===== src/rtl/day5_range_ctrl.sv =====
// Front-end controller for the day-5 range-merge solver: loads and pads the
// range tables, kicks the solver, and hands back its result or an error code.
module day5_range_ctrl #(
    parameter int NUM_RANGE = 182,
    parameter int WIDTH     = 50,
    parameter int TIMEOUT   = 4096,
    localparam int ADDR_W   = (NUM_RANGE > 1) ? $clog2(NUM_RANGE) : 1,
    localparam int CNT_W    = $clog2(NUM_RANGE + 1)
) (
    input  logic              clk,
    input  logic              rst,

    input  logic              in_valid,
    output logic              in_ready,
    input  logic [WIDTH-1:0]  in_start,
    input  logic [WIDTH-1:0]  in_end,
    input  logic              in_last,

    output logic              wr_en,
    output logic [ADDR_W-1:0] wr_addr,
    output logic [WIDTH-1:0]  wr_start,
    output logic [WIDTH-1:0]  wr_end,

    output logic              solver_rst,
    output logic              solver_start,
    input  logic              solver_finished,
    input  logic [63:0]       solver_result,

    output logic              res_valid,
    input  logic              res_ready,
    output logic [63:0]       res_data,
    output logic [CNT_W-1:0]  res_count,

    output logic              err_valid,
    output logic [1:0]        err_code,
    input  logic              err_clear
);

    localparam int TW = $clog2(TIMEOUT + 1);

    localparam logic [1:0] ERR_MALFORMED = 2'd1;
    localparam logic [1:0] ERR_OVERFLOW  = 2'd2;
    localparam logic [1:0] ERR_TIMEOUT   = 2'd3;

    typedef enum logic [2:0] {
        S_LOAD,
        S_PAD,
        S_CLR,
        S_KICK,
        S_WAIT,
        S_RESP,
        S_ERR
    } state_t;

    state_t            state_q, state_d;
    logic [CNT_W-1:0]  cnt_q, cnt_d;
    logic [TW-1:0]     timer_q, timer_d;
    logic [ADDR_W-1:0] pad_addr_q, pad_addr_d;
    logic [WIDTH-1:0]  pad_start_q, pad_start_d;
    logic [WIDTH-1:0]  pad_end_q, pad_end_d;

    logic              wr_en_q, wr_en_d;
    logic [ADDR_W-1:0] wr_addr_q, wr_addr_d;
    logic [WIDTH-1:0]  wr_start_q, wr_start_d;
    logic [WIDTH-1:0]  wr_end_q, wr_end_d;
    logic              solver_rst_q, solver_rst_d;
    logic              solver_start_q, solver_start_d;
    logic              res_valid_q, res_valid_d;
    logic [63:0]       res_data_q, res_data_d;
    logic              err_valid_q, err_valid_d;
    logic [1:0]        err_code_q, err_code_d;

    logic              accept;
    logic [CNT_W-1:0]  cnt_inc;
    logic              table_full;

    assign in_ready   = (state_q == S_LOAD);
    assign accept     = in_valid && in_ready;
    assign cnt_inc    = cnt_q + CNT_W'(1);
    assign table_full = (cnt_inc == CNT_W'(NUM_RANGE));

    always_comb begin
        state_d        = state_q;
        cnt_d          = cnt_q;
        timer_d        = timer_q;
        pad_addr_d     = pad_addr_q;
        pad_start_d    = pad_start_q;
        pad_end_d      = pad_end_q;
        wr_en_d        = 1'b0;
        wr_addr_d      = wr_addr_q;
        wr_start_d     = wr_start_q;
        wr_end_d       = wr_end_q;
        solver_rst_d   = 1'b0;
        solver_start_d = 1'b0;
        res_valid_d    = res_valid_q;
        res_data_d     = res_data_q;
        err_valid_d    = err_valid_q;
        err_code_d     = err_code_q;

        unique case (state_q)
            S_LOAD: begin
                if (accept) begin
                    if (in_start > in_end) begin
                        err_valid_d = 1'b1;
                        err_code_d  = ERR_MALFORMED;
                        state_d     = S_ERR;
                    end else begin
                        wr_en_d    = 1'b1;
                        wr_addr_d  = ADDR_W'(cnt_q);
                        wr_start_d = in_start;
                        wr_end_d   = in_end;
                        cnt_d      = cnt_inc;
                        if (in_last && !table_full) begin
                            // Duplicating the last range leaves the merge result unchanged.
                            pad_start_d = in_start;
                            pad_end_d   = in_end;
                            pad_addr_d  = ADDR_W'(cnt_inc);
                            state_d     = S_PAD;
                        end else if (in_last) begin
                            state_d = S_CLR;
                        end else if (table_full) begin
                            err_valid_d = 1'b1;
                            err_code_d  = ERR_OVERFLOW;
                            state_d     = S_ERR;
                        end
                    end
                end
            end

            S_PAD: begin
                wr_en_d    = 1'b1;
                wr_addr_d  = pad_addr_q;
                wr_start_d = pad_start_q;
                wr_end_d   = pad_end_q;
                if (pad_addr_q == ADDR_W'(NUM_RANGE - 1)) begin
                    state_d = S_CLR;
                end else begin
                    pad_addr_d = pad_addr_q + ADDR_W'(1);
                end
            end

            S_CLR: begin
                solver_rst_d = 1'b1;
                state_d      = S_KICK;
            end

            S_KICK: begin
                solver_start_d = 1'b1;
                timer_d        = '0;
                state_d        = S_WAIT;
            end

            S_WAIT: begin
                if (solver_finished) begin
                    res_data_d  = solver_result;
                    res_valid_d = 1'b1;
                    state_d     = S_RESP;
                end else if (timer_q == TW'(TIMEOUT - 1)) begin
                    err_valid_d = 1'b1;
                    err_code_d  = ERR_TIMEOUT;
                    state_d     = S_ERR;
                end else begin
                    timer_d = timer_q + TW'(1);
                end
            end

            S_RESP: begin
                if (res_ready) begin
                    res_valid_d = 1'b0;
                    cnt_d       = '0;
                    state_d     = S_LOAD;
                end
            end

            S_ERR: begin
                if (err_clear) begin
                    err_valid_d = 1'b0;
                    err_code_d  = 2'd0;
                    cnt_d       = '0;
                    state_d     = S_LOAD;
                end
            end

            default: begin
                state_d = S_LOAD;
            end
        endcase
    end

    always_ff @(posedge clk) begin
        if (rst) begin
            state_q        <= S_LOAD;
            cnt_q          <= '0;
            timer_q        <= '0;
            pad_addr_q     <= '0;
            pad_start_q    <= '0;
            pad_end_q      <= '0;
            wr_en_q        <= 1'b0;
            wr_addr_q      <= '0;
            wr_start_q     <= '0;
            wr_end_q       <= '0;
            solver_rst_q   <= 1'b0;
            solver_start_q <= 1'b0;
            res_valid_q    <= 1'b0;
            res_data_q     <= '0;
            err_valid_q    <= 1'b0;
            err_code_q     <= 2'd0;
        end else begin
            state_q        <= state_d;
            cnt_q          <= cnt_d;
            timer_q        <= timer_d;
            pad_addr_q     <= pad_addr_d;
            pad_start_q    <= pad_start_d;
            pad_end_q      <= pad_end_d;
            wr_en_q        <= wr_en_d;
            wr_addr_q      <= wr_addr_d;
            wr_start_q     <= wr_start_d;
            wr_end_q       <= wr_end_d;
            solver_rst_q   <= solver_rst_d;
            solver_start_q <= solver_start_d;
            res_valid_q    <= res_valid_d;
            res_data_q     <= res_data_d;
            err_valid_q    <= err_valid_d;
            err_code_q     <= err_code_d;
        end
    end

    assign wr_en        = wr_en_q;
    assign wr_addr      = wr_addr_q;
    assign wr_start     = wr_start_q;
    assign wr_end       = wr_end_q;
    assign solver_rst   = solver_rst_q;
    assign solver_start = solver_start_q;
    assign res_valid    = res_valid_q;
    assign res_data     = res_data_q;
    assign res_count    = cnt_q;
    assign err_valid    = err_valid_q;
    assign err_code     = err_code_q;

endmodule


===== config.mk =====
export PLATFORM = asap7
export DESIGN_NAME = day5_range_ctrl
export DESIGN_NICKNAME = d
export VERILOG_FILES = /design/src/rtl/day5_range_ctrl.sv
export SDC_FILE = /design/constraint.sdc
export NUM_CORES = 1
export LEC_CHECK = 0
export ABC_AREA = 1
export BUFFER_PORTS_ARGS = -buffer_cell BUFx2_ASAP7_75t_R
export CELL_PAD_IN_SITES_DETAIL_PLACEMENT = 1
export CELL_PAD_IN_SITES_GLOBAL_PLACEMENT = 2
export CORE_ASPECT_RATIO = 1.25
export CORE_MARGIN = 1
export CORE_UTILIZATION = 35
export CORNER = BC
export DETAILED_ROUTE_END_ITERATION = 10
export HOLD_SLACK_MARGIN = 2.0
export PLACE_DENSITY = 0.79
export SLEW_MARGIN = 20
export SYNTH_ARGS = -nofsm -noshare
export SYNTH_HDL_FRONTEND = slang
export SYNTH_SLANG_ARGS = --single-unit

===== constraint.sdc =====
# times in ps, capacitances in fF
create_clock -name clk -period 426 [get_ports clk]
set_clock_uncertainty 20 [all_clocks]
set_input_delay 85.2 -clock clk [delete_from_list [all_inputs] [get_ports clk]]
set_output_delay 85.2 -clock clk [all_outputs]
set_load 2 [all_outputs]

===== asap7_excerpts/config.mk =====
# Excerpt of asap7/config.mk
# The design's config.mk overrides what is set with ?=.
export DONT_USE_CELLS          = *x1p*_ASAP7* *xp*_ASAP7*
export DONT_USE_CELLS          += SDF* ICG*
export PLACE_DENSITY ?= 0.60
export MIN_ROUTING_LAYER       ?= M2
export MIN_CLK_ROUTING_LAYER   ?= M4
export MAX_ROUTING_LAYER       ?= M7

===== asap7_excerpts/tech.lef =====
# Excerpt of asap7/lef/asap7_tech_1x_201209.lef
LAYER M1
  TYPE ROUTING ;
  DIRECTION VERTICAL ;
  PITCH 0.036 ;
  WIDTH 0.018 ;
END M1
LAYER M2
  TYPE ROUTING ;
  DIRECTION HORIZONTAL ;
  WIDTH 0.018 ;
  PITCH 0.045 0.036 ;
END M2
LAYER M3
  TYPE ROUTING ;
  DIRECTION VERTICAL ;
  PITCH 0.036 ;
  WIDTH 0.018 ;
END M3
LAYER M4
  TYPE ROUTING ;
  DIRECTION HORIZONTAL ;
  PITCH 0.048 ;
  WIDTH 0.024 ;
END M4
LAYER M5
  TYPE ROUTING ;
  DIRECTION VERTICAL ;
  PITCH 0.048 ;
  WIDTH 0.024 ;
END M5
LAYER M6
  TYPE ROUTING ;
  DIRECTION HORIZONTAL ;
  PITCH 0.064 ;
  WIDTH 0.032 ;
END M6
LAYER M7
  TYPE ROUTING ;
  DIRECTION VERTICAL ;
  PITCH 0.064 ;
  WIDTH 0.032 ;
  TYPE ROUTING ;
  DIRECTION VERTICAL ;
END M7
# Excerpt of asap7/lef/asap7sc7p5t_28_R_1x_220121a.lef
SITE asap7sc7p5t
  CLASS CORE ;
  SIZE 0.054 BY 0.270 ;
END asap7sc7p5t

===== asap7_excerpts/setRC.tcl =====
# Excerpt of asap7/setRC.tcl
# Resistance in kohm and capacitance in fF, per um of wire. Final timing uses extracted values instead.
set_layer_rc -layer M2 -resistance 4.62311E-02 -capacitance 1.84542E-01
set_layer_rc -layer M3 -resistance 3.63251E-02 -capacitance 1.53955E-01
set_layer_rc -layer M4 -resistance 2.03083E-02 -capacitance 1.89434E-01
set_layer_rc -layer M5 -resistance 1.93005E-02 -capacitance 1.71593E-01
set_layer_rc -layer M6 -resistance 1.18619E-02 -capacitance 1.76146E-01
set_layer_rc -layer M7 -resistance 1.25311E-02 -capacitance 1.47030E-01
set_wire_rc -signal -resistance 3.23151E-02 -capacitance 1.73323E-01
set_wire_rc -clock -resistance 5.13971E-02 -capacitance 1.44549E-01

===== asap7_excerpts/cells.lib =====
/* Excerpt of the cell library that the flow read, with its values unchanged. Cells: for some kinds
   of gate, the type with the most instances after synthesis (run 1). It also covers part of the
   worst setup path after synthesis (run 1). Some of that path's arcs have their delay table, in
   full. All files have the units and conditions of the first. Other cells, attributes and tables
   are omitted. */
/* asap7/lib/NLDM/asap7sc7p5t_AO_RVT_FF_nldm_211120.lib.gz */
library (asap7sc7p5t_AO_RVT_FF_nldm_211120) {
  delay_model : table_lookup;
  capacitive_load_unit (1,ff);
  leakage_power_unit : "1pW";
  time_unit : "1ps";
  voltage_unit : "1V";
  nom_temperature : 0;
  nom_voltage : 0.77;
  operating_conditions (PVT_0P77V_0C) {
    process : 1;
    temperature : 0;
    voltage : 0.77;
  }
  lu_table_template (delay_template_7x7_x1) {
    variable_1 : input_net_transition;
    variable_2 : total_output_net_capacitance;
  }
  cell (AOI21x1_ASAP7_75t_R) {
    area : 0.11664;
    leakage_power () {
      value : 80.7926;
    }
    pin (Y) {
      direction : output;
      function : "(!A1 * !B) + (!A2 * !B)";
      timing () {
        related_pin : "A1";
        timing_sense : negative_unate;
        timing_type : combinational;
        cell_rise (delay_template_7x7_x1) {
          index_1 ("5, 10, 20, 40, 80, 160, 320");
          index_2 ("0.36, 0.72, 1.44, 2.88, 5.76, 11.52, 23.04");
          values ( \
            "5.96814, 7.00437, 8.97875, 12.7661, 20.1556, 34.7842, 63.9627", \
            "6.90835, 8.06032, 10.0689, 13.8955, 21.3279, 36.0135, 65.1987", \
            "8.19471, 9.52115, 11.8893, 16.1288, 23.6446, 38.3999, 67.5834", \
            "10.0914, 11.7436, 14.5985, 19.5889, 28.0893, 42.9824, 72.2318", \
            "12.8026, 14.9031, 18.5292, 24.7752, 35.0048, 51.9836, 82.2085", \
            "16.9301, 19.694, 24.4606, 32.3027, 45.0723, 65.3918, 100.019", \
            "23.0616, 26.7893, 33.0203, 43.1364, 59.5542, 85.3671, 126.967" \
          );
        }
      }
    }
    pin (A1) {
      direction : input;
      capacitance : 1.23979;
      rise_capacitance : 1.22328;
      fall_capacitance : 1.23979;
    }
    pin (A2) {
      direction : input;
      capacitance : 1.08977;
      rise_capacitance : 1.08884;
      fall_capacitance : 1.08977;
    }
    pin (B) {
      direction : input;
      capacitance : 1.24162;
      rise_capacitance : 1.24162;
      fall_capacitance : 1.23913;
    }
  }
}
/* asap7/lib/NLDM/asap7sc7p5t_INVBUF_RVT_FF_nldm_220122.lib.gz */
library (asap7sc7p5t_INVBUF_RVT_FF_nldm_211120) {
  cell (INVx1_ASAP7_75t_R) {
    area : 0.04374;
    leakage_power () {
      value : 32.6162;
    }
    pin (Y) {
      direction : output;
      function : "!A";
    }
    pin (A) {
      direction : input;
      capacitance : 0.683716;
      rise_capacitance : 0.683678;
      fall_capacitance : 0.683716;
    }
  }
}
/* asap7/lib/NLDM/asap7sc7p5t_OA_RVT_FF_nldm_211120.lib.gz */
library (asap7sc7p5t_OA_RVT_FF_nldm_211120) {
  cell (OA21x2_ASAP7_75t_R) {
    area : 0.10206;
    leakage_power () {
      value : 118.393;
    }
    pin (Y) {
      direction : output;
      function : "(A1 * B) + (A2 * B)";
    }
    pin (A1) {
      direction : input;
      capacitance : 0.618357;
      rise_capacitance : 0.61012;
      fall_capacitance : 0.618357;
    }
    pin (A2) {
      direction : input;
      capacitance : 0.64849;
      rise_capacitance : 0.64849;
      fall_capacitance : 0.648421;
    }
    pin (B) {
      direction : input;
      capacitance : 0.636321;
      rise_capacitance : 0.636321;
      fall_capacitance : 0.629252;
    }
  }
}
/* asap7/lib/NLDM/asap7sc7p5t_SIMPLE_RVT_FF_nldm_211120.lib.gz */
library (asap7sc7p5t_SIMPLE_RVT_FF_nldm_250407) {
  lu_table_template (delay_template_7x7) {
    variable_1 : input_net_transition;
    variable_2 : total_output_net_capacitance;
  }
  cell (NAND2x2_ASAP7_75t_R) {
    area : 0.1458;
    pin (Y) {
      direction : output;
      function : "(!A) + (!B)";
      timing () {
        related_pin : "A";
        timing_sense : negative_unate;
        timing_type : combinational;
        cell_rise (delay_template_7x7) {
          index_1 ("5, 10, 20, 40, 80, 160, 320");
          index_2 ("1.44, 2.88, 5.76, 11.52, 23.04, 46.08, 92.16");
          values ( \
            "7.70223, 9.71987, 13.6363, 21.3366, 36.6264, 67.135, 128.084", \
            "9.34862, 11.3785, 15.3199, 23.0438, 38.3531, 68.8662, 129.848", \
            "12.2252, 14.6549, 18.7669, 26.515, 41.8539, 72.3806, 133.367", \
            "16.3774, 19.5022, 24.8643, 33.517, 48.88, 79.4439, 140.475", \
            "22.4811, 26.5498, 33.5988, 44.9362, 62.9085, 93.5507, 154.657", \
            "31.7285, 37.1278, 46.3945, 61.2255, 84.9883, 121.485, 183.076", \
            "46.8582, 53.7978, 65.5195, 85.1937, 116.415, 164.683, 238.864" \
          );
        }
      }
    }
    pin (A) {
      direction : input;
      capacitance : 2.09909;
      rise_capacitance : 2.09909;
      fall_capacitance : 2.03619;
    }
    pin (B) {
      direction : input;
      capacitance : 2.22176;
      rise_capacitance : 2.21795;
      fall_capacitance : 2.22176;
    }
  }
  cell (NOR2x1_ASAP7_75t_R) {
    area : 0.08748;
    cell_leakage_power : 45.8729;
    leakage_power () {
      value : 45.8729;
    }
    pin (Y) {
      direction : output;
      function : "(!A * !B)";
    }
    pin (A) {
      direction : input;
      capacitance : 1.08944;
      rise_capacitance : 1.05275;
      fall_capacitance : 1.08944;
    }
    pin (B) {
      direction : input;
      capacitance : 1.10419;
      rise_capacitance : 1.10419;
      fall_capacitance : 1.10223;
    }
  }
}
/* asap7/lib/NLDM/asap7sc7p5t_SEQ_RVT_FF_nldm_220123.lib */
library (asap7sc7p5t_SEQ_RVT_FF_nldm_220123) {
  cell (DFFHQNx1_ASAP7_75t_R) {
    area : 0.2916;
    leakage_power () {
      value : 150.698;
    }
    pin (QN) {
      direction : output;
      function : "IQN";
    }
    pin (CLK) {
      direction : input;
      capacitance : 0.52201;
      rise_capacitance : 0.517449;
      fall_capacitance : 0.52201;
    }
    pin (D) {
      direction : input;
      capacitance : 0.62135;
      rise_capacitance : 0.62135;
      fall_capacitance : 0.619256;
    }
    ff (IQN,IQNN) {
      clocked_on : "CLK";
      next_state : "!D";
    }
  }
}

======== Cells and area after synthesis (run 1), for the excerpt's cell types ========
cells by type
  cell type                      number  area (µm²)
  INVx1                          314     13.734
  DFFHQNx1                       311     90.688
  AOI21x1                        268     31.260
  OA21x2                         243     24.801
  NOR2x1                         145     12.685
  NAND2x2                        4       0.583
  types not in the excerpt (29)  729     70.975
  all cells                      2014    244.725

======== Slew, load and delay along the worst setup path after synthesis (run 1) ========
Ideal clock, no wire load.
start of the path
  path kind ............................... input -> register
  input arrival ........................... 85.2 ps
arc by arc
  cell type  pins   transitions  input transition (ps)  output load (fF)  arc delay (ps)  arrival at the output (ps)
  BUFx3      A->Y   fall->fall   0.0                    6.62              15.6            100.8
  XNOR2x1    B->Y   fall->fall   14.1                   1.05              16.5            117.3
  NAND2x1    A->Y   fall->rise   11.0                   1.05              10.6            127.9
  NOR2x1     A->Y   rise->fall   12.3                   2.72              14.1            142.0
  NAND2x2    A->Y   fall->rise   18.5                   4.15              16.0            158.0
  NOR2x2     B->Y   rise->fall   19.6                   3.96              13.0            171.0
  NAND2x2    A->Y   fall->rise   16.4                   2.56              13.0            183.9
  INVx2      A->Y   rise->fall   14.8                   3.60              9.7             193.6
  NAND2x2    B->Y   fall->rise   12.1                   2.06              9.4             203.0
  OAI21x1    B->Y   rise->fall   13.1                   8.08              23.7            226.7
  AOI21x1    A2->Y  fall->rise   40.2                   2.03              17.8            244.5
  BUFx6f     A->Y   rise->rise   22.2                   10.71             19.9            264.4
  INVx6      A->Y   rise->fall   14.4                   8.15              8.5             273.0
  BUFx12f    A->Y   fall->fall   10.5                   15.11             16.7            289.6
  BUFx12f    A->Y   fall->fall   11.2                   12.40             16.2            305.8
  AOI21x1    A1->Y  fall->rise   9.8                    0.62              7.7             313.5
end of the path
  data arrival time ....................... 313.5 ps
  data required time ...................... 390.6 ps
  setup slack ............................. 77.1 ps

==> results by group, run 1 <==
STA
  • Max-slew headroom: between 40% and 50%
  • Final Hold Viols: 0
  • Final setup fails: 0
  • Slew Limit Fails: 0
  • Post-route setup slack: between 50 and 60 ps
  • Worst-Margin Slew: 167 ps
  • Ratio of final minimum period to clock period: between 80% and 90%
  • RSZ-0062 raised after global routing: no
  • Setup_tns: 0 ps
  • Fin crit period: approximately 380 ps
  • Fmax: ~2.7 GHz

Critical path
  • Reg-to-reg startpoint: res_count[1]
  • Crit-path cells: NOR2x1 > AND2x2 > NAND2x1 > NOR2x1 > NAND3x1 > XOR2x2 > OAI21x1 > INVx1 > NAND3x2 > BUFx24 > OA21x2
  • CP peak stage delay: ~53 ps
  • Buffers & Inverters on Critical Path: 2
  • Worst r2r path cells: 11
  • Flop-to-flop setup slack: 50 ps
  • Crit-path slowest cell: DFFHQNx1
  • Crit-path max FO: between 60 and 70
  • RR Endpoint: pad_end_q[34]
  • Required time of the worst setup path: 465 ps
  • Crit. End Element: flop
  • CP Class: reg -> reg
  • Critical path's top delay family: simple AND/OR/NAND/NOR gates
  • Critical Path Start Type: flop
  • WP data arrival: about 410 ps
  • Most used cell, CP: NOR2x1

Logic synthesis
  • Sequential area share after synthesis: between 30 and 40%
  • XOR/XNOR Fraction of Synth Area: roughly 4.3%
  • Most used DFF post-synth: DFFHQNx1
  • #FFs+latches synth: roughly 310
  • Synth warn: 1
  • Largest family of logic cells by synthesized area: compound AO/OA/AOI/OAI gates
  • Post-synthesis adder-cell area fraction: less than 1%
  • Synthesized area: roughly 240 sq um
  • Synth async-reset ratio: 0%
  • Mapped Avg Cell Area: ~0.12 sq um
  • Simple-gate portion of the synthesized area: 14.2%
  • Library cells used by synthesis: 35
  • Fraction of the mapped netlist area in compound gates: between 30 and 40%
  • Syn Inst Count: ~2,000
  • Syn_nets: between 2,000 and 2,500

Finish
  • Filler cells: approximately 4,400
  • Share of cells above drive strength 1: about a third
  • Antenna cells: 0
  • Final core utilization: between 40% and 50%
  • Area of the multi-input gates: between 100 and 150 sq um
  • Post-route cell area: 279 sq um
  • Finished Layout Cells: 2,525
  • Final #Nets: between 2,000 and 2,500
  • Reg area: just over 90 sq um
  • Syn-to-layout area delta: 14.0%

Power
  • Switch share: roughly two fifths
  • Comb power frac: 46.9%
  • Total net switching power: approximately 2 mW
  • Share of power burned in registers: around 36%
  • Clk pwr share: roughly 17%
  • P_leak: around 170 nW
  • PD cells: between 15,000 and 20,000 mW/mm^2
  • Int Pwr: 3.18 mW
  • Maximum VDD drop: between 4 and 5 mV

Drt
  • Avg WL per Cell: roughly 2.5 um
  • DR vias: 17,900
  • Starting DRT DRC Count: around 140
  • Post-DRT Antenna Nets: 0
  • Routed vias/inst: around 7.1
  • Initial DRT Pass Iterations: 4
  • Final WL: 6.38 mm
  • Drt drc: 0

GRT
  • Vias in the first global route: about 18,000
  • Largest net degree at the start of global routing: 70
  • First-pass GRT wire length: 9.77 mm
  • Grt total ovfl: 0
  • GR Util All Layers: a little under a tenth

Clocking
  • CTS Buf Count: 18
  • CTS root buffer: BUFx8
  • Skew-Pair Late Insertion Delay: between 60 and 70 ps
  • Number of setup buffers added after CTS: 0
  • TritonCTS clock tree: done
  • # resized after CTS: 0
  • Max clock buf depth: 3
  • Worst-path clk slew: between 10 and 15 ps
  • Clk sinks: 311
  • CTS H-Tree Depth: 1
  • # hold bufs at CTS: 0

Placed design
  • Routability Congestion: between 0.5 and 0.6
  • Placement Cell Area: 272 sq um
  • IO buf count: roughly 360
  • Post-DP HPWL: between 4 and 5 mm
  • Post-Place Cells: about 2,500
  • Post-place setup slack: roughly 21 ps

Worst hold path
  • Tightest Hold Check Type: in -> reg
  • Min-Delay Endpoint: res_data[29]
  • HP Start: solver_result[29]
  • WHS Path Cells: 2

Floorplanning
  • Core Area: between 600 and 700 sq um
  • Starting Density: between 30% and 40%
  • Site Rows: approximately 110
  • Die width: around 26 um
  • I/O pin total: 359
  • Die Area: a little over 800 sq um
  • DIE HEIGHT: roughly 32 um

Status
  • Outcome: finished, final reports clean

Flow run
  • Max Cap Viol: 0
## worst reg2reg max path, stage by stage, from the launching register on
cell and delay, ps:
DFFHQNx1 53, NOR2x1 19, AND2x2 21, NAND2x1 12, NOR2x1 18, NAND3x1 23, XOR2x2 32, OAI21x1 18
INVx1 15, NAND3x2 30, BUFx24 32, OA21x2 74
## cell families after synthesis
| group | after synthesis |
|---|---|
| xor gates and xnor gates | 64 |
| DFF | 311 |
| adders and majority gates | 1 |
| buffers and inverters | 453 |
| AOI/OAI and AO/OA | 806 |
| and+or+nand+nor | 379 |
## metal layers
| metal | wire length (um) | track usage [%] |
|---|---|---|
| M2 | 2530 | 20.3 |
| M3 | 3000 | 18.8 |
| M4 | 670 | 4.30 |
| M5 | 175 | 1.75 |
| M6 | 0 | 0 |
| M7 | 0 | 0 |
## power groups by stage
stage	Combinational (mW)	Clock, mW	Sequential [mW]
after floorplan	1.92	0	1.85
after global placement	2.41	0	1.89
after detailed placement	2.43	0	1.89
after CTS	2.44	0.896	1.85
after global routing	2.54	0.926	1.86
final	2.41	0.882	1.85
## cell type report
class | count | share of cell area [%]
repair buffers | 399 | 11.2
inverters | 317 | 5.02
flip-flops and latches | 311 | 32.5
well taps | 218 | 2.28
clock buffers | 29 | 2.62
multi-input cells | 1250 | 46.3
clock inverters | 1 | 0.0261
## cell usage in the layout, fill, tap and decap left out, drive strengths merged, types with 59 or more instances in the layout
master  Yosys  final
NOR2      149    149
OAI21      59     59
AO21      233    233
BUF       136    428
INV       317    318
AND3       84     84
DFFHQN    311    311
AOI21     268    268
OA21      243    243
NAND2     106    106
## through the flow
stage	hold slack, ps	total power [mW]
final	10.2	5.14
after global placement	25.3	4.30
after floorplan	24.1	3.77
after detailed placement	25.3	4.32
after global routing	4.19	5.33
after CTS	4.47	5.18
## worst max-delay path by stage
stage,endpoint,depth (start not counted),start,slack [ps]
detailed placement,wr_start[41],14,in_end[39],21
finish,pad_end_q[34],11,res_count[1],50
global route,pad_end_q[34],11,res_count[1],38
CTS,timer_q[4],11,timer_q[0],76
global placement,wr_start[45],14,in_end[39],26
floorplan,wr_end[41],16,in_start[49],77
## synthesized netlist by cell type, types with 2 or more instances
cell	n	area, sq um
AOI21x1	268	31.3
OAI21x1	59	6.88
BUFx4	3	0.306
BUFx3	27	2.36
OA21x2	243	24.8
AND3x1	84	7.35
XOR2x1	7	1.22
DFFHQNx1	311	90.7
AO21x1	233	20.4
XOR2x2	22	3.53
INVx2	2	0.117
BUFx2	100	7.29
XNOR2x1	6	1.05
OR4x1	2	0.204
INVx1	314	13.7
BUFx12f	3	0.787
NOR2x2	4	0.583
NOR3x1	3	0.481
AND4x1	3	0.306
XNOR2x2	29	4.65
NAND2x2	4	0.583
NAND2x1	102	8.92
NAND3x1	10	1.60
AND2x2	20	1.75
NOR2x1	145	12.7
## registers in the layout, summed over array words and instances, names as in the netlist, 13 cells and up
| register | cells |
|---|---|
| wr_start | 50 |
| timer_q | 13 |
| wr_end | 50 |
| pad_start_q | 50 |
| res_data | 64 |
| pad_end_q | 50 |
Power figures use the tool's default switching activity.
==> run 2, diff against run 1 <==
- CORE_UTILIZATION: 35 -> 36
- PLACE_DENSITY: 0.79 -> 0.81
==> results by group, run 2 (synthesis results as in run 1) <==
Status
  • Outcome: finished, final reports clean (unchanged)

Drt
  • Drt drc: 0 (unchanged)
  • Routed wl M3: 2.94 mm (was 3.00 mm)
  • DRT M2 WL: 2.49 mm (was 2.53 mm)
  • Post-DRT Antenna Nets: 0 (unchanged)
  • Initial DRT Pass Iterations: 4 (unchanged)
  • Starting DRT DRC Count: 259 (was 144)
  • Final WL: 6.31 mm (was 6.38 mm)
  • Routed vias/inst: 7.04 (was 7.07)
  • DR WL M4: 693 um (was 670 um)
  • Avg WL per Cell: 2.50 um (was 2.53 um)
  • DR vias: 17,700 (was 17,900)

GRT
  • Vias in the first global route: 17,600 (was 17,700)
  • Grt total ovfl: 0 (unchanged)
  • GR Util All Layers: 9.46% (was 9.28%)
  • Largest net degree at the start of global routing: 81 (was 70)
  • First-pass GRT wire length: 9.66 mm (was 9.77 mm)

Clocking
  • Worst-path clk slew: 18 ps (was 14 ps)
  • CTS H-Tree Depth: 1 (unchanged)
  • CTS Buf Count: 18 (unchanged)
  • Skew-Pair Late Insertion Delay: 69 ps (was 68 ps)
  • CTS root buffer: BUFx8 (unchanged)
  • Clk sinks: 311 (unchanged)
  • # resized after CTS: 0 (unchanged)
  • Number of setup buffers added after CTS: 0 (unchanged)
  • # hold bufs at CTS: 0 (unchanged)
  • Max clock buf depth: 3 (unchanged)
  • TritonCTS clock tree: done (unchanged)

Worst hold path
  • Min-Delay Endpoint: res_data[63] (was res_data[29])
  • WHS Path Cells: 2 (unchanged)
  • Tightest Hold Check Type: in -> reg (unchanged)
  • HP Start: solver_result[63] (was solver_result[29])

Floorplanning
  • Core Area: 672 sq um (was 694 sq um)
  • DIE HEIGHT: 31.2 um (was 31.6 um)
  • Site Rows: 107 (was 109)
  • Starting Density: 36.4% (was 35.2%)
  • Die width: 25.3 um (was 25.7 um)
  • Die Area: 789 sq um (was 810 sq um)
  • I/O pin total: 359 (unchanged)

Critical path
  • Worst r2r path cells: 11 (unchanged)
  • Crit. End Element: flop (unchanged)
  • Flop-to-flop setup slack: 76 ps (was 50 ps)
  • RR Endpoint: pad_end_q[0] (was pad_end_q[34])
  • Required time of the worst setup path: 464 ps (was 465 ps)
  • Crit-path max FO: 48 (was 64)
  • WP data arrival: 388 ps (was 415 ps)
  • Critical Path Start Type: flop (unchanged)
  • CP Class: reg -> reg (unchanged)
  • Reg-to-reg startpoint: res_count[1] (unchanged)

Finish
  • Syn-to-layout area delta: 14.2% (was 14.0%)
  • Max reg flops: 64 (unchanged)
  • Antenna cells: 0 (unchanged)
  • Reg area: 90.7 sq um (unchanged)
  • Share of cells above drive strength 1: 33.0% (unchanged)
  • Finished Layout Cells: 2,521 (was 2,525)
  • Post-route cell area: 279 sq um (about the same)
  • Commonest non-fill, non-tap cells in the layout: 359 x BUFx2, 312 x INVx1, 310 x DFFHQNx1, 268 x AOI21x1, 243 x OA21x2 (unchanged)
  • Filler cells: 4,296 (was 4,373)
  • Area of the multi-input gates: 129 sq um (unchanged)
  • Commonest non-fill, non-tap cell in the layout: BUFx2 (unchanged)
  • Final #Nets: 2,466 (was 2,468)

STA
  • Ratio of final minimum period to clock period: 82.2% (was 88.2%)
  • Setup_tns: 0 ps (unchanged)
  • Fin crit period: 350 ps (was 376 ps)
  • Fmax: 2.86 GHz (was 2.66 GHz)
  • Max-slew headroom: 44.6% (was 47.7%)
  • Worst-Margin Slew: 177 ps (was 167 ps)
  • RSZ-0062 raised after global routing: no (unchanged)
  • Final setup fails: 0 (unchanged)
  • Final Hold Viols: 0 (unchanged)
  • Slew Limit Fails: 0 (unchanged)
  • WHS: 7.22 ps (was 10.2 ps)

Placed design
  • Routability Congestion: 0.568 (was 0.564)
  • Post-DP HPWL: 4.69 mm (was 4.82 mm)
  • Post-Place Cells: 2,489 (was 2,495)
  • IO buf count: 358 (unchanged)
  • Placement Cell Area: 271 sq um (was 272 sq um)

Power
  • P_leak: 173 nW (was 172 nW)
  • Maximum VDD drop: 5.34 mV (was 4.31 mV)
  • Power Total: 5.17 mW (was 5.14 mW)
  • PD cells: 18,500 mW/mm^2 (was 18,400 mW/mm^2)

Flow run
  • Max Cap Viol: 0 (unchanged)
## run 2: worst max path at each step
stage,from,to,depth (start not counted),slack (ps)
5_1_grt,timer_q[0],timer_q[2],11,61
6_report,res_count[1],pad_end_q[0],11,76
4_1_cts,timer_q[0],timer_q[5],11,76
3_3_place_gp,in_end[39],wr_end[16],14,17
2_1_floorplan,in_start[49],wr_end[41],16,77
3_5_place_dp,in_end[39],wr_start[35],14,16
## run 2: routing by layer
| metal | share of wire (%) | global-route usage [%] | up-vias |
|---|---|---|---|
| M1 | - | - | 7062 |
| M5 | 2.9 | 1.86 | 2 |
| M4 | 11 | 4.73 | 157 |
| M7 | 0 | 0 | - |
| M3 | 47 | 19.0 | 754 |
| M6 | 0 | 0 | 2 |
| M2 | 40 | 20.6 | 9770 |
## run 2: critical path, stage by stage, from the launching register on
cell and delay (ps):
DFFHQNx1 54, NOR2x1 18, AND2x2 21, NAND2x1 12, NOR2x1 17, NAND3x1 23, XOR2x2 32, OAI21x1 18
INVx1 15, NAND3x2 25, BUFx24 27, OA21x2 27
## run 2: cell type report
cell class              count  share of cell area (%)
clock buffers              29                    2.77
clock inverters             3                  0.0887
inverters                 317                    5.01
multi-input cells        1250                    46.3
flip-flops and latches    311                    32.5
well taps                 214                    2.23
repair buffers            397                    11.2
## run 2: power by group
| part | internal, mW | switching, mW |
|---|---|---|
| Clock | 0.511 | 0.411 |
| Combinational | 1.03 | 1.36 |
| Sequential | 1.66 | 0.193 |
## run 2: stage by stage
stage	util [%]	setup slack (ps)
after floorplan	-	77.1
after global placement	40.4	17.1
final	41.6	76.0
after detailed placement	40.4	15.5
after global routing	41.6	61.3
after CTS	41.6	75.8
==> run 3, diff against run 2 <==
- CORE_UTILIZATION: 36 -> 32
- PLACE_DENSITY: 0.81 -> 0.76
- clock period: 426 -> 310 ps (I/O delays scaled with it)
==> results by group, run 3 (synthesis results as in run 1) <==
Status
  • Outcome: complete, but fails checks (was finished, final reports clean)
  • Failing checks: negative setup slack

Floorplanning
  • I/O pin total: 359 (unchanged)
  • Die Area: 880 sq um (was 789 sq um)
  • Core Area: 760 sq um (was 672 sq um)
  • Die width: 26.7 um (was 25.3 um)
  • Site Rows: 114 (was 107)
  • DIE HEIGHT: 32.9 um (was 31.2 um)
  • Starting Density: 32.2% (was 36.4%)

STA
  • Ratio of final minimum period to clock period: 101%
  • Setup_tns: -14.3 ps (was 0 ps)
  • Post-route setup slack: -2.37 ps (was 76.0 ps)
  • Final setup fails: 13 (was 0)
  • Slew Limit Fails: 0 (unchanged)
  • Worst-Margin Slew: 197 ps (was 177 ps)
  • Fmax: around 3.2 GHz
  • Fin crit period: about 310 ps
  • Max-slew headroom: 38.4% (was 44.6%)
  • Final Hold Viols: 0 (unchanged)

Finish
  • Final #Nets: 2,890 (was 2,466)
  • Filler cells: 4,904 (was 4,296)
  • Share of cells above drive strength 1: 43.6% (was 33.0%)
  • Max reg flops: 64 (unchanged)
  • Syn-to-layout area delta: 28.8% (was 14.2%)
  • Finished Layout Cells: 2,957 (was 2,521)
  • Commonest non-fill, non-tap cells in the layout: 600 x BUFx2, 310 x INVx1, 310 x DFFHQNx1, 268 x AOI21x1, 243 x OA21x2 (was 359 x BUFx2, 312 x INVx1, 310 x DFFHQNx1, 268 x AOI21x1, 243 x OA21x2)
  • Antenna cells: 0 (unchanged)
  • Commonest non-fill, non-tap cell in the layout: BUFx2 (unchanged)

Drt
  • Final WL: 7.18 mm (was 6.31 mm)
  • Routed vias/inst: 6.76 (was 7.04)
  • Post-DRT Antenna Nets: 0 (unchanged)
  • Starting DRT DRC Count: 264 (was 259)
  • Initial DRT Pass Iterations: 4 (unchanged)
  • Drt drc: 0 (unchanged)
  • Avg WL per Cell: 2.43 um (was 2.50 um)
  • DR vias: 20,000 (was 17,700)

GRT
  • Vias in the first global route: 19,700 (was 17,600)
  • Largest net degree at the start of global routing: 82 (was 81)
  • First-pass GRT wire length: 10.8 mm (was 9.66 mm)
  • Grt total ovfl: 0 (unchanged)
  • GR Util All Layers: 9.51% (was 9.46%)

Worst hold path
  • Min-Delay Endpoint: pad_end_q[2] (was res_data[63])
  • HP Start: in_end[2] (was solver_result[63])
  • WHS Path Cells: 3 (was 2)
  • Tightest Hold Check Type: in -> reg (unchanged)

Critical path
  • Crit-path slowest cell: AO21x1 (was DFFHQNx1)
  • Worst r2r path cells: 14 (was 11)
  • Reg-to-reg startpoint: res_count[0] (was res_count[1])
  • Flop-to-flop setup slack: 10 ps (was 76 ps)
  • Crit-path max FO: 46 (was 48)
  • CP peak stage delay: 29 ps (was 54 ps)
  • RR Endpoint: pad_end_q[20] (was pad_end_q[0])
  • CP Class: in -> reg (was reg -> reg)
  • Buffers & Inverters on Critical Path: 6 (was 2)
  • WP data arrival: 348 ps (was 388 ps)
  • Critical path's top delay family: buffers and inverters (was simple AND/OR/NAND/NOR gates)
  • Required time of the worst setup path: 346 ps (was 464 ps)
  • Critical Path Start Type: primary input (was flop)
  • Crit. End Element: flop (unchanged)
  • Crit-path cells: BUFx2 > BUFx2 > BUFx2 > XOR2x1 > NOR2x1 > NAND2x1 > INVx1 > NAND2x1 > NOR2x1 > NAND2x2 > AOI21x1 > OAI21x1 > AOI21x1 > BUFx6f > BUFx24 > AO21x1 > AOI21x1 (was NOR2x1 > AND2x2 > NAND2x1 > NOR2x1 > NAND3x1 > XOR2x2 > OAI21x1 > INVx1 > NAND3x2 > BUFx24 > OA21x2)

Power
  • P_leak: 202 nW (was 173 nW)
  • PD cells: 23,300 mW/mm^2 (was 18,500 mW/mm^2)
  • Maximum VDD drop: 5.79 mV (was 5.34 mV)

Clocking
  • Max clock buf depth: 3 (unchanged)
  • CTS H-Tree Depth: 1 (unchanged)
  • Worst-path clk slew: 17 ps (was 18 ps)
  • Skew-Pair Late Insertion Delay: 69 ps (about the same)
  • CTS root buffer: BUFx8 (unchanged)
  • TritonCTS clock tree: done (unchanged)
  • CTS Buf Count: 18 (unchanged)
  • Clk sinks: 311 (unchanged)

Placed design
  • Post-Place Cells: 2,670 (was 2,489)
  • IO buf count: 358 (unchanged)
  • Routability Congestion: 0.575 (was 0.568)
  • Post-DP HPWL: 5.11 mm (was 4.69 mm)

Flow run
  • Max Cap Viol: 0 (unchanged)
## run 3: cell types whose count changed in the layout (fill, tap and decap cells not counted), moves of 2 or more
cell     change
BUFx24       -3
AND2x2       -2
BUFx3      +153
NAND2x2      +2
BUFx12f     +10
NAND2x1      -2
INVx2        +2
INVx1        -2
BUFx4f       +5
BUFx2      +241
BUFx6f      +15
AND2x4       +2
## run 3: where the power goes
part           internal (mW)  switching [mW]
clock network          0.615           0.563
logic                   1.65            1.97
registers               2.28           0.264
total                   4.55            2.80
## run 3: final cells by class
| class | instances | area, sq um | share of cell area [%] |
|---|---|---|---|
| Clock buffer | 26 | 6.78 | 2.15 |
| Multi-Input combinational cell | 1250 | 130 | 41.1 |
| Tap cell | 228 | 6.65 | 2.11 |
| Timing Repair Buffer | 821 | 67.2 | 21.3 |
| Inverter | 317 | 14.0 | 4.45 |
| Sequential cell | 311 | 90.7 | 28.8 |
| Clock inverter | 4 | 0.321 | 0.102 |
## run 3: how the worst max path moves through the flow
stage	slack (ps)	from	endpoint	cells past startpoint
floorplan	-6	in_start[37]	wr_end[41]	16
global placement	-35	in_end[36]	wr_start[7]	15
detailed placement	-36	in_end[36]	wr_end[4]	15
CTS	-4	res_count[1]	pad_start_q[34]	14
global route	-8	in_end[33]	wr_start[7]	17
finish	-2	in_end[33]	wr_end[6]	17
## run 3: layer usage
metal	track usage, %	part of all wire (%)	wire (um)	vias up
M7	0	0	0	-
M6	0	0	0	0
M5	1.39	2.2	156	0
M4	3.49	9.9	713	156
M3	19.9	49	3510	916
M2	21.3	39	2800	11000
M1	-	-	-	7910
## run 3: what timing repair did
action | 4_1_cts | 5_1_grt
endpoints found under the hold margin | 152 | 5
setup endpoints to repair | 47 | 109
gates cloned | 0 | 8
gates resized for setup | 4 | 30
hold buffers | 236 | 5
setup buffers | 0 | 8
pin swaps | 0 | 6
## run 3: worst register-to-register path: cells and delay by family, from the launching register on
kind / cells / stage delay, ps
simple gates: 6 / 85
buf+inv: 4 / 70
compound gates: 3 / 42
flops: 1 / 41
xor+xnor: 1 / 32
## run 3: stage by stage
stage | setup WS, ps | instance area, sq um | utilization [%] | hold slack, ps | power (mW)
after floorplan | -6.02 | 246 | - | 24.1 | 5.22
after global placement | -34.5 | 287 | 37.8 | 25.3 | 6.07
after detailed placement | -36.3 | 287 | 37.8 | 25.4 | 6.11
after CTS | -3.95 | 312 | 41.0 | 2.09 | 7.34
after global routing | -8.24 | 315 | 41.5 | 2.07 | 7.60
final | -2.37 | 315 | 41.5 | 5.13 | 7.34
